This design was run with a modified .lib file in place of the original IHP SG13G2 PDK's. Gate delays, capacitances and power were changed (see the excerpt below), so these are not the results of the original IHP SG13G2. The PDK's .lef, .gds and wire RC files are unchanged.

<file path="config.mk">
export PLATFORM = ihp-sg13g2
export DESIGN_NAME = fir_coef_ctrl_flat
export DESIGN_NICKNAME = d
export VERILOG_FILES = /design/src/rtl/fir_coef_ctrl_if.sv /design/src/rtl/fir_coef_ctrl.sv /design/src/flat_wrapper.sv
export SDC_FILE = /design/constraint.sdc
export NUM_CORES = 1
export LEC_CHECK = 0
export BUFFER_PORTS_ARGS = -buffer_cell sg13g2_buf_4
export CAP_MARGIN = 20
export CORE_MARGIN = 24
export CORE_UTILIZATION = 28
export CTS_CLUSTER_SIZE = 8
export DETAILED_ROUTE_END_ITERATION = 6
export LIB_FILES = /design/modified/sg13g2_stdcell_typ_1p20V_25C.lib
export PLACE_DENSITY = 0.5
export RECOVER_POWER = 100
export SLEW_MARGIN = 10
export SYNTH_ARGS = -nofsm -noshare
export SYNTH_HDL_FRONTEND = slang
export SYNTH_SLANG_ARGS = --single-unit
export TNS_END_PERCENT = 50
</file>
<file path="constraint.sdc">
create_clock -name clk_i -period 1.5 [get_ports clk_i]
set_input_delay 0.15 -clock clk_i [delete_from_list [all_inputs] [get_ports clk_i]]
set_output_delay 0.15 -clock clk_i [all_outputs]
set_load 0.02 [all_outputs]
</file>
<file path="src/rtl/fir_coef_ctrl_if.sv">
// Upstream sample handshake and host coefficient-configuration bus for fir_coef_ctrl.
interface fir_coef_ctrl_if #(
   parameter int unsigned NTAPS = 11,
   parameter int unsigned DW    = 16,
   parameter int unsigned AW    = $clog2(NTAPS)
) ();

   // Sample stream
   logic          sample_valid_i;
   logic [DW-1:0] sample_i;
   logic          sample_ready_o;

   // Coefficient configuration
   logic          cfg_wr_i;
   logic [AW-1:0] cfg_addr_i;
   logic [DW-1:0] cfg_data_i;
   logic          cfg_commit_i;
   logic          cfg_busy_o;
   logic          cfg_err_o;

   // Upstream source and host side
   modport master (
      output sample_valid_i, sample_i, cfg_wr_i, cfg_addr_i, cfg_data_i, cfg_commit_i,
      input  sample_ready_o, cfg_busy_o, cfg_err_o
   );

   // Controller side
   modport slave (
      input  sample_valid_i, sample_i, cfg_wr_i, cfg_addr_i, cfg_data_i, cfg_commit_i,
      output sample_ready_o, cfg_busy_o, cfg_err_o
   );

endinterface

</file>
<file path="src/rtl/fir_coef_ctrl.sv">
// Sequencing and coefficient-bank controller in front of a pipelined FIR filter.
// Shadow bank is host-written; a commit copies it into the active bank in a one-cycle
// SWAP state, after which out_valid_o is held off until the pipeline has flushed.
module fir_coef_ctrl #(
   parameter int unsigned NTAPS    = 11,
   parameter int unsigned DW       = 16,
   parameter int unsigned PIPE_LAT = 6,
   parameter int unsigned AW       = $clog2(NTAPS)
) (
   input  logic                clk_i,
   input  logic                rst_ni,
   fir_coef_ctrl_if.slave      ctrl_bus,
   output logic                strobe_o,
   output logic [DW-1:0]       data_o,
   output logic [NTAPS*DW-1:0] coef_o,
   output logic                out_valid_o
);

   localparam int unsigned WarmInit = NTAPS - 1 + PIPE_LAT;
   localparam int unsigned WCW      = $clog2(WarmInit + 1);

   typedef enum logic [1:0] {StRun, StSwap, StWarm} state_e;

   state_e                     state_q, state_d;
   logic [WCW-1:0]             warm_q, warm_d;
   logic                       strobe_q;
   logic [DW-1:0]              data_q, data_d;
   logic                       out_valid_q, out_valid_d;
   logic                       cfg_err_q, cfg_err_d;
   logic [NTAPS-1:0][DW-1:0]   shadow_q, shadow_d;
   logic [NTAPS-1:0][DW-1:0]   active_q, active_d;
   logic                       accept;
   logic                       wr_en;
   logic                       addr_ok;

   assign ctrl_bus.sample_ready_o = (state_q != StSwap);
   assign ctrl_bus.cfg_busy_o     = (state_q == StSwap);
   assign ctrl_bus.cfg_err_o      = cfg_err_q;

   assign accept  = ctrl_bus.sample_valid_i & ctrl_bus.sample_ready_o;
   assign wr_en   = ctrl_bus.cfg_wr_i & (state_q != StSwap);
   assign addr_ok = 32'(ctrl_bus.cfg_addr_i) < NTAPS;

   // Next state and warm-up counter; a commit in WARM restarts the flush from scratch
   always_comb begin
      state_d = state_q;
      warm_d  = warm_q;
      unique case (state_q)
         StRun: begin
            if (ctrl_bus.cfg_commit_i) state_d = StSwap;
         end
         StSwap: begin
            warm_d  = WCW'(PIPE_LAT);
            state_d = StWarm;
         end
         StWarm: begin
            if (strobe_q && (warm_q != '0)) warm_d = warm_q - 1'b1;
            if (ctrl_bus.cfg_commit_i) state_d = StSwap;
            else if (warm_d == '0)     state_d = StRun;
         end
         default: state_d = StRun;
      endcase
   end

   // Datapath next-state: sample capture, bank updates, sticky error, result-valid tracking
   always_comb begin
      data_d      = accept ? ctrl_bus.sample_i : data_q;
      shadow_d    = shadow_q;
      active_d    = (state_q == StSwap) ? shadow_q : active_q;
      cfg_err_d   = cfg_err_q;
      if (wr_en) begin
         if (addr_ok) shadow_d[ctrl_bus.cfg_addr_i] = ctrl_bus.cfg_data_i;
         else         cfg_err_d = 1'b1;
      end
      // The strobe that retires the last warm-up count is the first one with clean taps
      out_valid_d = strobe_q & ((state_q == StRun) |
                                ((state_q == StWarm) & (warm_q == WCW'(1))));
   end

   // State registers; reset lands in WARM so the first delay-line fill is flushed
   always_ff @(posedge clk_i or negedge rst_ni) begin
      if (!rst_ni) begin
         state_q     <= StWarm;
         warm_q      <= WCW'(WarmInit);
         strobe_q    <= 1'b0;
         data_q      <= '0;
         out_valid_q <= 1'b0;
         cfg_err_q   <= 1'b0;
         shadow_q    <= '0;
         active_q    <= '0;
      end else begin
         state_q     <= state_d;
         warm_q      <= warm_d;
         strobe_q    <= accept;
         data_q      <= data_d;
         out_valid_q <= out_valid_d;
         cfg_err_q   <= cfg_err_d;
         shadow_q    <= shadow_d;
         active_q    <= active_d;
      end
   end

   assign strobe_o    = strobe_q;
   assign data_o      = data_q;
   assign out_valid_o = out_valid_q;
   assign coef_o      = active_q;

endmodule

</file>
<file path="src/flat_wrapper.sv">
// flat-port wrapper written by rule: the top's interface ports become plain ports
module fir_coef_ctrl_flat 
#(
   parameter int unsigned NTAPS    = 11,
   parameter int unsigned DW       = 16,
   parameter int unsigned PIPE_LAT = 6,
   parameter int unsigned AW       = $clog2(NTAPS)
)
  (clk_i, rst_ni, strobe_o, data_o, coef_o, out_valid_o, ctrl_bus_sample_valid_i, ctrl_bus_sample_i, ctrl_bus_cfg_wr_i, ctrl_bus_cfg_addr_i, ctrl_bus_cfg_data_i, ctrl_bus_cfg_commit_i, ctrl_bus_sample_ready_o, ctrl_bus_cfg_busy_o, ctrl_bus_cfg_err_o);
  fir_coef_ctrl_if #(.NTAPS(NTAPS), .DW(DW), .AW(AW)) ctrl_bus_i ();
  input  logic clk_i;
  input  logic rst_ni;
  output logic strobe_o;
  output logic [DW-1:0] data_o;
  output logic [NTAPS*DW-1:0] coef_o;
  output logic out_valid_o;
  input wire logic [$bits(ctrl_bus_i.sample_valid_i)-1:0] ctrl_bus_sample_valid_i;
  input wire logic [$bits(ctrl_bus_i.sample_i)-1:0] ctrl_bus_sample_i;
  input wire logic [$bits(ctrl_bus_i.cfg_wr_i)-1:0] ctrl_bus_cfg_wr_i;
  input wire logic [$bits(ctrl_bus_i.cfg_addr_i)-1:0] ctrl_bus_cfg_addr_i;
  input wire logic [$bits(ctrl_bus_i.cfg_data_i)-1:0] ctrl_bus_cfg_data_i;
  input wire logic [$bits(ctrl_bus_i.cfg_commit_i)-1:0] ctrl_bus_cfg_commit_i;
  output wire logic [$bits(ctrl_bus_i.sample_ready_o)-1:0] ctrl_bus_sample_ready_o;
  output wire logic [$bits(ctrl_bus_i.cfg_busy_o)-1:0] ctrl_bus_cfg_busy_o;
  output wire logic [$bits(ctrl_bus_i.cfg_err_o)-1:0] ctrl_bus_cfg_err_o;
  assign ctrl_bus_i.sample_valid_i = ctrl_bus_sample_valid_i;
  assign ctrl_bus_i.sample_i = ctrl_bus_sample_i;
  assign ctrl_bus_i.cfg_wr_i = ctrl_bus_cfg_wr_i;
  assign ctrl_bus_i.cfg_addr_i = ctrl_bus_cfg_addr_i;
  assign ctrl_bus_i.cfg_data_i = ctrl_bus_cfg_data_i;
  assign ctrl_bus_i.cfg_commit_i = ctrl_bus_cfg_commit_i;
  assign ctrl_bus_sample_ready_o = ctrl_bus_i.sample_ready_o;
  assign ctrl_bus_cfg_busy_o = ctrl_bus_i.cfg_busy_o;
  assign ctrl_bus_cfg_err_o = ctrl_bus_i.cfg_err_o;
  fir_coef_ctrl #(.NTAPS(NTAPS), .DW(DW), .PIPE_LAT(PIPE_LAT), .AW(AW)) u_core (.clk_i(clk_i), .rst_ni(rst_ni), .ctrl_bus(ctrl_bus_i), .strobe_o(strobe_o), .data_o(data_o), .coef_o(coef_o), .out_valid_o(out_valid_o));
endmodule
</file>
<file path="ihp-sg13g2_excerpts/config.mk">
# From ihp-sg13g2/config.mk (excerpt)
# The design's config.mk overrides what is set with ?=.
export DONT_USE_CELLS += \
sg13g2_lgcp_1 \
sg13g2_sighold \
sg13g2_slgcp_1 \
sg13g2_dfrbp_2
export CORE_MARGIN ?= 17.5
export PLACE_DENSITY ?= 0.65
export MIN_ROUTING_LAYER    ?= Metal2
export MAX_ROUTING_LAYER    ?= Metal5
</file>
<file path="ihp-sg13g2_excerpts/tech.lef">
# From ihp-sg13g2/lef/sg13g2_tech.lef (excerpt)
LAYER Metal1
  TYPE ROUTING ;
  DIRECTION HORIZONTAL ;
  PITCH 0.42 ;
  WIDTH 0.16 ;
END Metal1
LAYER Metal2
  TYPE ROUTING ;
  DIRECTION VERTICAL ;
  PITCH 0.48 ;
  WIDTH 0.20 ;
END Metal2
LAYER Metal3
  TYPE ROUTING ;
  DIRECTION HORIZONTAL ;
  PITCH 0.42 ;
  WIDTH 0.20 ;
END Metal3
LAYER Metal4
  TYPE ROUTING ;
  DIRECTION VERTICAL ;
  PITCH 0.48 ;
  WIDTH 0.20 ;
END Metal4
LAYER Metal5
  TYPE ROUTING ;
  DIRECTION HORIZONTAL ;
  PITCH 0.42 ;
  WIDTH 0.20 ;
END Metal5
# From ihp-sg13g2/lef/sg13g2_stdcell.lef (excerpt)
SITE CoreSite
  CLASS CORE ;
  SIZE 0.48 BY 3.78 ;
END CoreSite
</file>
<file path="ihp-sg13g2_excerpts/setRC.tcl">
# From ihp-sg13g2/setRC.tcl (excerpt)
# kohm/um and pF/um, for estimates until the routed wires are extracted.
set_layer_rc -layer Metal2 -resistance 2.53519E-03 -capacitance 1.69121E-04
set_layer_rc -layer Metal3 -resistance 1.54329E-03 -capacitance 1.82832E-04
set_layer_rc -layer Metal4 -resistance 6.31424E-04 -capacitance 1.66454E-04
set_layer_rc -layer Metal5 -resistance 6.84051E-04 -capacitance 8.57431E-05
set_wire_rc -signal -resistance 2.07259E-03 -capacitance 1.73072E-04
set_wire_rc -clock -resistance 2.48603E-03 -capacitance 1.44812E-04
</file>
<file path="ihp-sg13g2_excerpts/modified/cells.lib">
/* modified .lib (not the original values) */
/* Excerpt of the modified library that the flow read. It holds, for a selection of cell families,
   the type with the most total area after synthesis. It also covers part of the worst setup path
   after layout. Delay tables are given for some arcs of that path, cut to the rows and columns near
   its slews and loads. Where several tables fit an arc's edges, the slowest sets its delay; tables
   that set no delay on this path are left out. The other tables are samples, cut to their first
   index points. Other cells, attributes and tables are omitted. */
/* /design/modified/sg13g2_stdcell_typ_1p20V_25C.lib (modified) */
library (sg13g2_stdcell_typ_1p20V_25C) {
  delay_model : table_lookup;
  capacitive_load_unit (1,pf);
  leakage_power_unit : "1pW";
  time_unit : "1ns";
  voltage_unit : "1V";
  nom_voltage : 1.2;
  power_lut_template (POWER_7x7ds1) {
    variable_1 : input_transition_time;
    variable_2 : total_output_net_capacitance;
  }
  lu_table_template (TIMING_DELAY_7x7ds1) {
    variable_1 : input_net_transition;
    variable_2 : total_output_net_capacitance;
  }
  power_lut_template (passive_POWER_7x1ds1) {
    variable_1 : input_transition_time;
  }
  cell (sg13g2_a21oi_1) {
    area : 9.072;
    cell_leakage_power : 258.718;
    pin (Y) {
      direction : "output";
      function : "!((A1*A2)+B1)";
      timing () {
        related_pin : "A1";
        timing_sense : negative_unate;
        timing_type : combinational;
        cell_rise (TIMING_DELAY_7x7ds1) {
          index_1 ("0.0186, 0.0966, 0.174");
          index_2 ("0.001, 0.0234");
          values ( \
            "0.0759945, 0.289499", \
            "0.117689, 0.342082", \
            "0.140513, 0.386292" \
          );
        }
      }
    }
    pin (A1) {
      direction : "input";
      capacitance : 0.00316462;
    }
    pin (A2) {
      direction : "input";
      capacitance : 0.00320196;
    }
    pin (B1) {
      direction : "input";
      capacitance : 0.0030222;
    }
  }
  cell (sg13g2_and4_1) {
    area : 14.5152;
    cell_leakage_power : 264.322;
    pin (X) {
      direction : "output";
      function : "(A*B*C*D)";
    }
    pin (A) {
      direction : "input";
      capacitance : 0.00220389;
    }
    pin (B) {
      direction : "input";
      capacitance : 0.00232108;
    }
    pin (C) {
      direction : "input";
      capacitance : 0.00231681;
    }
    pin (D) {
      direction : "input";
      capacitance : 0.00232421;
    }
  }
  cell (sg13g2_and4_2) {
    area : 16.3296;
    pin (X) {
      direction : "output";
      function : "(A*B*C*D)";
      timing () {
        related_pin : "A";
        timing_sense : positive_unate;
        timing_type : combinational;
        cell_rise (TIMING_DELAY_7x7ds1) {
          index_1 ("0.0186, 0.0966, 0.174");
          index_2 ("0.001, 0.0468, 0.078");
          values ( \
            "0.156497, 0.265955, 0.317911", \
            "0.191649, 0.301346, 0.353636", \
            "0.222771, 0.33331, 0.385647" \
          );
        }
      }
    }
    pin (A) {
      direction : "input";
      capacitance : 0.00220751;
    }
    pin (B) {
      direction : "input";
      capacitance : 0.0023181;
    }
    pin (C) {
      direction : "input";
      capacitance : 0.00231606;
    }
    pin (D) {
      direction : "input";
      capacitance : 0.0023223;
    }
  }
  cell (sg13g2_buf_1) {
    area : 7.2576;
    cell_leakage_power : 226.15;
    pin (X) {
      direction : "output";
      function : "A";
      internal_power () {
        related_pin : "A";
        rise_power (POWER_7x7ds1) {
          index_1 ("0.0186, 0.0966, 0.174");
          index_2 ("0.001, 0.0234, 0.039");
          values ( \
            "0.00337151, 0.00361341, 0.0036072", \
            "0.0032114, 0.00340967, 0.00345499", \
            "0.00323381, 0.00337927, 0.00338435" \
          );
        }
      }
    }
    pin (A) {
      direction : "input";
      capacitance : 0.00226339;
    }
  }
  cell (sg13g2_buf_8) {
    area : 23.5872;
    pin (X) {
      direction : "output";
      function : "A";
      timing () {
        related_pin : "A";
        timing_sense : positive_unate;
        timing_type : combinational;
        cell_rise (TIMING_DELAY_7x7ds1) {
          index_1 ("0.0186, 0.0966, 0.174");
          index_2 ("0.001, 0.1872, 0.312");
          values ( \
            "0.0720728, 0.166037, 0.222626", \
            "0.120845, 0.216327, 0.272723", \
            "0.152576, 0.25059, 0.306865" \
          );
        }
      }
    }
    pin (A) {
      direction : "input";
      capacitance : 0.00856578;
    }
  }
  cell (sg13g2_dfrbpq_1) {
    area : 48.9888;
    cell_leakage_power : 1066.98;
    pin (Q) {
      direction : "output";
      function : "IQ";
      timing () {
        related_pin : "CLK";
        timing_sense : non_unate;
        timing_type : rising_edge;
        cell_fall (TIMING_DELAY_7x7ds1) {
          index_1 ("0.0186, 0.0966");
          index_2 ("0.001, 0.0234");
          values ( \
            "0.180513, 0.244668", \
            "0.224516, 0.288818" \
          );
        }
      }
    }
    pin (CLK) {
      direction : "input";
      capacitance : 0.00279738;
      internal_power () {
        rise_power (passive_POWER_7x1ds1) {
          index_1 ("0.0186, 0.0966");
          values ( \
            "0.00839557, 0.00810198" \
          );
        }
      }
    }
    pin (D) {
      direction : "input";
      capacitance : 0.00143382;
    }
    pin (RESET_B) {
      direction : "input";
      capacitance : 0.00513753;
    }
    ff (IQ,IQN) {
      clear : "RESET_B'";
      clocked_on : "CLK";
      next_state : "D";
    }
  }
  cell (sg13g2_inv_1) {
    area : 5.4432;
    cell_leakage_power : 83.1642;
    pin (Y) {
      direction : "output";
      function : "!(A)";
    }
    pin (A) {
      direction : "input";
      capacitance : 0.00301082;
    }
  }
  cell (sg13g2_inv_8) {
    area : 18.144;
    pin (Y) {
      direction : "output";
      function : "!(A)";
      timing () {
        related_pin : "A";
        timing_sense : negative_unate;
        timing_type : combinational;
        cell_fall (TIMING_DELAY_7x7ds1) {
          index_1 ("0.0186, 0.0966");
          index_2 ("0.001, 0.1872, 0.312");
          values ( \
            "0.0213557, 0.0969013, 0.143576", \
            "0.0416536, 0.157967, 0.208931" \
          );
        }
      }
    }
    pin (A) {
      direction : "input";
      capacitance : 0.0235732;
    }
  }
  cell (sg13g2_mux2_1) {
    area : 18.144;
    cell_leakage_power : 335.021;
    pin (X) {
      direction : "output";
      function : "(!S*A0)+(S*A1)";
      timing () {
        related_pin : "S";
        timing_sense : negative_unate;
        timing_type : combinational;
        when : "(A0 * !A1)";
        cell_fall (TIMING_DELAY_7x7ds1) {
          index_1 ("0.0186, 0.0966");
          index_2 ("0.001, 0.0234, 0.039");
          values ( \
            "0.188506, 0.27837, 0.327503", \
            "0.233909, 0.323676, 0.372975" \
          );
        }
      }
      internal_power () {
        related_pin : "S";
        rise_power (POWER_7x7ds1) {
          index_1 ("0.0186, 0.0966, 0.174");
          index_2 ("0.001, 0.0234");
          values ( \
            "0.00862293, 0.0089845", \
            "0.00853616, 0.00887939", \
            "0.00850652, 0.00878249" \
          );
        }
      }
    }
    pin (A0) {
      direction : "input";
      capacitance : 0.00291958;
    }
    pin (A1) {
      direction : "input";
      capacitance : 0.00302884;
    }
    pin (S) {
      direction : "input";
      capacitance : 0.00530283;
    }
  }
  cell (sg13g2_nand2_2) {
    area : 10.8864;
    pin (Y) {
      direction : "output";
      function : "!(A*B)";
      timing () {
        related_pin : "B";
        timing_sense : negative_unate;
        timing_type : combinational;
        cell_rise (TIMING_DELAY_7x7ds1) {
          index_1 ("0.0186, 0.0966");
          index_2 ("0.001, 0.0468");
          values ( \
            "0.0339655, 0.124648", \
            "0.0673063, 0.184236" \
          );
        }
      }
    }
    pin (A) {
      direction : "input";
      capacitance : 0.00643036;
    }
    pin (B) {
      direction : "input";
      capacitance : 0.0065701;
    }
  }
  cell (sg13g2_nand3_1) {
    area : 9.072;
    cell_leakage_power : 178.729;
    pin (Y) {
      direction : "output";
      function : "!(A*B*C)";
    }
    pin (A) {
      direction : "input";
      capacitance : 0.00331174;
    }
    pin (B) {
      direction : "input";
      capacitance : 0.00346091;
    }
    pin (C) {
      direction : "input";
      capacitance : 0.00342605;
    }
  }
  cell (sg13g2_nor3_1) {
    area : 9.072;
    cell_leakage_power : 228.202;
    pin (Y) {
      direction : "output";
      function : "!(A+B+C)";
    }
    pin (A) {
      direction : "input";
      capacitance : 0.0027701;
    }
    pin (B) {
      direction : "input";
      capacitance : 0.00278048;
    }
    pin (C) {
      direction : "input";
      capacitance : 0.00266686;
    }
  }
  cell (sg13g2_nor3_2) {
    area : 16.3296;
    pin (Y) {
      direction : "output";
      function : "!(A+B+C)";
      timing () {
        related_pin : "C";
        timing_sense : negative_unate;
        timing_type : combinational;
        cell_rise (TIMING_DELAY_7x7ds1) {
          index_1 ("0.0186, 0.0966");
          index_2 ("0.001, 0.0468");
          values ( \
            "0.0902809, 0.494376", \
            "0.135578, 0.551536" \
          );
        }
      }
    }
    pin (A) {
      direction : "input";
      capacitance : 0.00529891;
    }
    pin (B) {
      direction : "input";
      capacitance : 0.00529166;
    }
    pin (C) {
      direction : "input";
      capacitance : 0.0051261;
    }
  }
  cell (sg13g2_o21ai_1) {
    area : 9.072;
    cell_leakage_power : 159.566;
    pin (Y) {
      direction : "output";
      function : "!((A1+A2)*B1)";
      timing () {
        related_pin : "A1";
        timing_sense : negative_unate;
        timing_type : combinational;
        cell_rise (TIMING_DELAY_7x7ds1) {
          index_1 ("0.0186, 0.0966");
          index_2 ("0.001, 0.0234");
          values ( \
            "0.0735256, 0.24599", \
            "0.104883, 0.281635" \
          );
        }
      }
    }
    pin (A1) {
      direction : "input";
      capacitance : 0.00374242;
    }
    pin (A2) {
      direction : "input";
      capacitance : 0.00370807;
    }
    pin (B1) {
      direction : "input";
      capacitance : 0.00356269;
    }
  }
}
</file>
# results with the modified .lib
## Word level (Yosys, flattened, before mapping)

Cells that the tools add are included.

- Bits in registers: 378
- Input bits: 41
- Output and inout port bits: 197
- Logic and storage cells: 63

- $add $sub $neg: 1
- Magnitude comparators: 3
- Equality and inequality tests: 6
- Muxes and demuxes: 10
- Bitwise gates (word level): 6
- Reduce and logical (&&, ||, !) cells: 9

Operators with widths:

| cell | count |
|---|---|
| $bwmux 176 | 1 |
| $demux 16 s4 | 1 |
| $mux 16 | 1 |
| $mux 5 | 2 |
| $pmux 5 s2 | 1 |
| $mux 2 | 3 |
| $pmux 2 s3 | 1 |
| $reduce_and 2->1 | 3 |
| $eq 5x1->1 const B | 1 |
| $logic_not 5->1 | 1 |
| $lt 4x5->1 const B | 1 |
| $reduce_bool 5->1 | 1 |
| $sub 5x1->5 const B | 1 |
| $and 1x1->1 | 4 |
| $ge 4x1->1 const B | 1 |
| $lt 4x4->1 const B | 1 |
| $ne 3x2->1 const B | 1 |
| $eq 2x1->1 const B | 1 |
| $eq 2x2->1 const B | 1 |
| $logic_and 1x1->1 | 2 |
| $logic_not 2->1 | 1 |
| $ne 2x1->1 const B | 1 |
| $ne 2x2->1 const B | 1 |
| $reduce_bool 2->1 | 1 |
| 2 further kinds | 2 |

## Longest topological paths before layout

- Depth after elaboration: 8
- Mapped depth: 10
- Gate-level depth less buffers: 5

## Worst setup path after synthesis

OpenSTA, ideal clock, no wires.

- Path kind: register to register
- From: register u_core.state_q[1]
- To: register u_core.shadow_q[101] (netlist name)
- Setup time: 149 ps
- Arrival time: 1543 ps
- Data required time: 1351 ps
- Path slack: -192 ps
- Stages on the path, launching flop included: 11
- Path buffers: 5
- Clock period less this slack: 1692 ps
- Cell sequence: dfrbpq_1 buf_4 nand2_2 buf_8 inv_1 buf_4 nor3_2 and4_1 buf_8 buf_8 mux2_1

- Word-level cells in the longest chain between the ends: 3

RTL lines:

| item | line | RTL |
|---|---|---|
| from (decl) | fir_coef_ctrl.sv:24 | `state_e state_q, state_d;` |
| from (signal assigned) | fir_coef_ctrl.sv:83 | `state_q <= StWarm;` |
| from (signal assigned) | fir_coef_ctrl.sv:92 | `state_q <= state_d;` |
| $ne 2x1->1 | fir_coef_ctrl.sv:41 | `assign wr_en = ctrl_bus.cfg_wr_i & (state_q != StSwap);` |
| $and 1x1->1 | fir_coef_ctrl.sv:41 |  |
| $reduce_and 2->1 (no line) | - |  |
| to (signal assigned) | fir_coef_ctrl.sv:98 | `shadow_q <= shadow_d;` |
| to (decl) | fir_coef_ctrl.sv:30 | `logic [NTAPS-1:0][DW-1:0] shadow_q, shadow_d;` |

Every way passes these cells.
A chain may end at the register's enable or synchronous reset.

## Worst setup path after layout

- From: register u_core.state_q[0]
- To: register u_core.shadow_q[96] (netlist name)

Same word-level chain as after synthesis.

## The excerpt's cells in the synthesized netlist

Instances and area:

| cell | count | area (µm²) |
|---|---|---|
| dfrbpq_1 | 378 | 18517.8 |
| mux2_1 | 368 | 6677.0 |
| buf_1 | 40 | 290.3 |
| buf_8 | 12 | 283.0 |
| o21ai_1 | 7 | 63.5 |
| and4_1 | 4 | 58.1 |
| nor3_1 | 6 | 54.4 |
| inv_1 | 9 | 49.0 |
| nand3_1 | 5 | 45.4 |
| a21oi_1 | 3 | 27.2 |
| nor3_2 | 1 | 16.3 |
| nand2_2 | 1 | 10.9 |
| types not in the excerpt (12) | 39 | 393.7 |
| all cells | 873 | 26486.6 |

## Cell delays on the worst setup path of the routed design

Extracted parasitics: loads include the wires, and delays are computed at the effective capacitance, not at the whole load.

- Path kind: register to register
- Clock arrival at the launching flip-flop: 0.3744 ns

Arc by arc:

| cell | timing arc | edges | wire delay to the input (ns) | input slew (ns) | fanout | load capacitance (pF) | arc delay (ns) | arrival at the output (ns) |
|---|---|---|---|---|---|---|---|---|
| dfrbpq_1 | CLK->Q | rise->fall | 0.0000 | 0.0326 | 2 | 0.0097 | 0.2132 | 0.5875 |
| nand2_2 | B->Y | fall->rise | 0.0000 | 0.0448 | 3 | 0.0242 | 0.0953 | 0.6829 |
| buf_8 | A->X | rise->rise | 0.0007 | 0.0884 | 1 | 0.0251 | 0.1280 | 0.8116 |
| inv_8 | A->Y | rise->fall | 0.0003 | 0.0368 | 2 | 0.0094 | 0.0299 | 0.8418 |
| nor3_2 | C->Y | fall->rise | 0.0001 | 0.0176 | 1 | 0.0034 | 0.1106 | 0.9524 |
| buf_2 | A->X | rise->rise | 0.0000 | 0.1149 | 6 | 0.0286 | 0.1834 | 1.1358 |
| and4_2 | A->X | rise->rise | 0.0004 | 0.0896 | 2 | 0.0295 | 0.2564 | 1.3926 |
| buf_8 | A->X | rise->rise | 0.0006 | 0.1029 | 4 | 0.0480 | 0.1471 | 1.5404 |
| buf_1 | A->X | rise->rise | 0.0006 | 0.0503 | 1 | 0.0070 | 0.1044 | 1.6453 |
| mux2_1 | S->X | rise->fall | 0.0000 | 0.0495 | 1 | 0.0017 | 0.2094 | 1.8547 |

- Arrival time: 1.8548 ns
- Data required time: 1.7398 ns
- Path slack: -0.1149 ns

# results with the modified .lib
==> flow_summary_export.csv <==
group,metric,value,unit
placement,port_buffers,237,
drt,drc_errors,0,
floorplan,die_h,356,um
clocking,cts_sinks,378,
clocking,htree_levels,3,
floorplan,io_pins,238,
logic_synthesis,syn_inst,873,
logic_synthesis,syn_area_per_cell,30.3,sq um
placement,dp_hpwl,42900,um
floorplan,die_w,356,um
timing,finalHoldViolations,0,
drt,first_pass_iters,4,
global_route,grt_pass1_wl,80400,um
timing,rsz0062_at_grt,"yes",
logic_synthesis,synth_nets,914,
job,maxCapViolCount,0,
critical_path,cp_cell_sequence,"nand2_2 -> buf_8 -> inv_8 -> nor3_2 -> buf_2 -> and4_2 -> buf_8 -> buf_1 -> mux2_1",
global_route,grt-ovfl-total,0,
layout,fin_cells,1326,
timing,worst_pin_slew,0.453,ns
timing,skew,0.00766,ns
critical_path,end_kind,"flip-flop",
floorplan,initial_core_util,28.5,%
timing,post-route-period-util,108,%
timing,drv_fanout,0,
global_route,track_usage,5.74,%
global_route,grt_start_max_net_pins,9,
global_route,antenna_found_initial,0,
floorplan,num_rows,80,
floorplan,core,0.0929,sq mm
timing,slew_headroom,81.9,%
clocking,cts_tree,"built",
status,status,"finished, violations left",
drt,drt-initial-drc-count,221,
layout,nNetsFinal,1368,
status,violations,"negative setup slack",
clocking,clkTransAtPathRegs,0.03,ns
critical_path,reg2regPathDepth,9,
critical_path,rr_startpoint,"u_core.state_q[0]",
hold_path,hp-start,"ctrl_bus_cfg_data_i[9]",
logic_synthesis,ys_types,24,
layout,antenna-diode-count,0,
logic_synthesis,ys_warn_count,1,
drt,wire_per_inst,42.6,um
critical_path,crit_family,"buffers and inverters",
critical_path,r2r_end,"u_core.shadow_q[96]",
layout,fillers,5540,
critical_path,path_buf_inv,5,
placement,place_ws,-0.258,ns
critical_path,max_stage_delay,0.26,ns
critical_path,reg2reg_slack,-0.11,ns
floorplan,taps,0,
layout,area_growth_syn_to_layout,28.0,%
timing,setup_viol,229,
logic_synthesis,synth_area,0.0265,sq mm
critical_path,path_max_fanout,6,
layout,finalInstanceArea,0.0339,sq mm
logic_synthesis,synth-main-ff-cell,"dfrbpq_1",
global_route,grt_pass1_vias,9585,
drt,detail-route-antenna-nets,0,
placement,place_inst,1230,
timing,max_freq,0.619,GHz
timing,period_needed,1.61,ns
placement,placed_area,0.0316,sq mm
clocking,cts-buffers-inserted,57,
critical_path,startpoint_type,"flip-flop",
drt,routed_wl,56500,um
floorplan,fp.dieArea,0.126,sq mm
layout,seq_area,0.0185,sq mm
power_and_ir_drop,ir_worst_vdd,8.92,mV
clocking,clk_path_buf_depth,3,
power_and_ir_drop,leakage,9630,nW
placement,gp_congestion,0.537,
hold_path,hold_end,"u_core.shadow_q[73]",
logic_synthesis,seq_area_frac_synth,69.9,%
critical_path,crit_slowest_cell,"and4_2",
logic_synthesis,ys_ff_latch,378,
timing,finalSetupTns,-11.83,ns
drt,via_count,8074,
clocking,clkLatencyLatePin,0.38,ns
hold_path,hold_path_depth,2,
clocking,cts_root_buffer,"buf_16",
timing,maxSlewViolCount,0,
layout,drive_gt1_share,17.0,%
critical_path,cp.required,1.74,ns
critical_path,arrival,1.85,ns
hold_path,holdCritPathClass,"input pin to flip-flop",
timing,fin_ws,-0.115,ns
drt,viasPerCell,6.09,
critical_path,cpMostUsedCell,"buf_8",
timing,hold_ws,0.0618,ns
critical_path,crit_type,"flip-flop to flip-flop",
power_and_ir_drop,powerDensity,755,mW/mm^2
layout,multiInputGateArea,0.00722,sq mm
[repair_timing]
item | 4_1_cts | 5_1_grt
setup endpoints to repair | 279 | 261
hold buffers | 19 | 0
pin swaps | 8 | 3
hold endpoints to repair | 22 | 0
gates resized for setup | 47 | 61
setup buffers | 10 | 11
[Yosys cell counts (all sizes together), types with 3 or more instances]
cell / number / area, sq um
nand3: 5 / 45.4
nand3b: 3 / 38.1
inv: 9 / 49.0
mux2: 368 / 6680
dfrbpq: 378 / 18500
o21ai: 7 / 63.5
and4: 4 / 58.1
nor2: 5 / 36.3
nor3: 7 / 70.8
nand2b: 4 / 36.3
buf: 68 / 746
nand2: 6 / 47.2
a21oi: 3 / 27.2
[cell families after synthesis]
logic type	synth area share, %
simple gates	1.45
mux	25.2
buf+inv	3.00
flops	69.9
compound gates	0.431
[how the worst max path moves through the flow]
stage,start,endpoint,slack [ns],cells past startpoint
final,u_core.state_q[0],u_core.shadow_q[96],-0.11,9
after global routing,u_core.state_q[0],u_core.shadow_q[53],-0.24,7
after CTS,u_core.state_q[1],u_core.shadow_q[53],-0.19,7
after detailed placement,u_core.state_q[0],u_core.coef_o[96],-0.26,7
after global placement,u_core.state_q[0],u_core.shadow_q[24],-0.13,7
after floorplan,u_core.state_q[1],u_core.shadow_q[101],-0.16,10
[power by group]
part / switching [mW] / internal [mW]
Clock: 2.96 / 3.31
Sequential: 1.27 / 13.6
Combinational: 2.48 / 2.01
[stage by stage]
stage,total power [mW],util [%]
2_1_floorplan,17.4,-
3_3_place_gp,20.3,34.0
3_5_place_dp,20.4,34.0
4_1_cts,26.8,37.8
5_1_grt,26.9,36.5
6_report,25.6,36.5
[placed cells by master (no fill, tap or decap)]
cell             n
nor3_2           4
nor4_1           1
buf_4           46
dfrbpq_1       377
buf_16          79
o21ai_1          7
buf_2           41
nand2b_1         3
nand2b_2         1
nor2b_1          1
and4_2           2
nand3b_1         3
nor4_2           1
nor2_1           5
inv_8            1
dfrbpq_2         1
mux2_1         368
a21oi_1          3
nand3_1          5
and4_1           2
nor3_1           3
a22oi_1          1
and2_1           1
nand2_2          4
inv_1            8
dlygate4sd3_1   19
a21o_1           1
buf_1          291
buf_8           45
nand2_1          2
[state kept, by name, indices dropped and copies added (netlist names)]
| name | flops |
|---|---|
| u_core.data_o | 16 |
| u_core.coef_o | 176 |
| u_core.ctrl_bus.cfg_err_o | 1 |
| u_core.out_valid_o | 1 |
| u_core.state_q | 2 |
| u_core.warm_q | 5 |
| u_core.strobe_o | 1 |
| u_core.shadow_q | 176 |
[cell type report]
| type | instances | area share [%] |
|---|---|---|
| timing repair buffer | 463 | 16.2 |
| multi-input combinational | 418 | 21.3 |
| clock buffer | 58 | 7.76 |
| inverter | 9 | 0.182 |
| sequential | 378 | 54.6 |
[per-layer routing]
layer,up-vias,routed length [um],GRT usage (%)
Metal1,4294,-,-
Metal2,3755,24900,11.2
Metal3,25,31500,11.6
Metal4,0,109,0
Metal5,-,0,0
No activity file was read; power rests on OpenSTA's default activity.
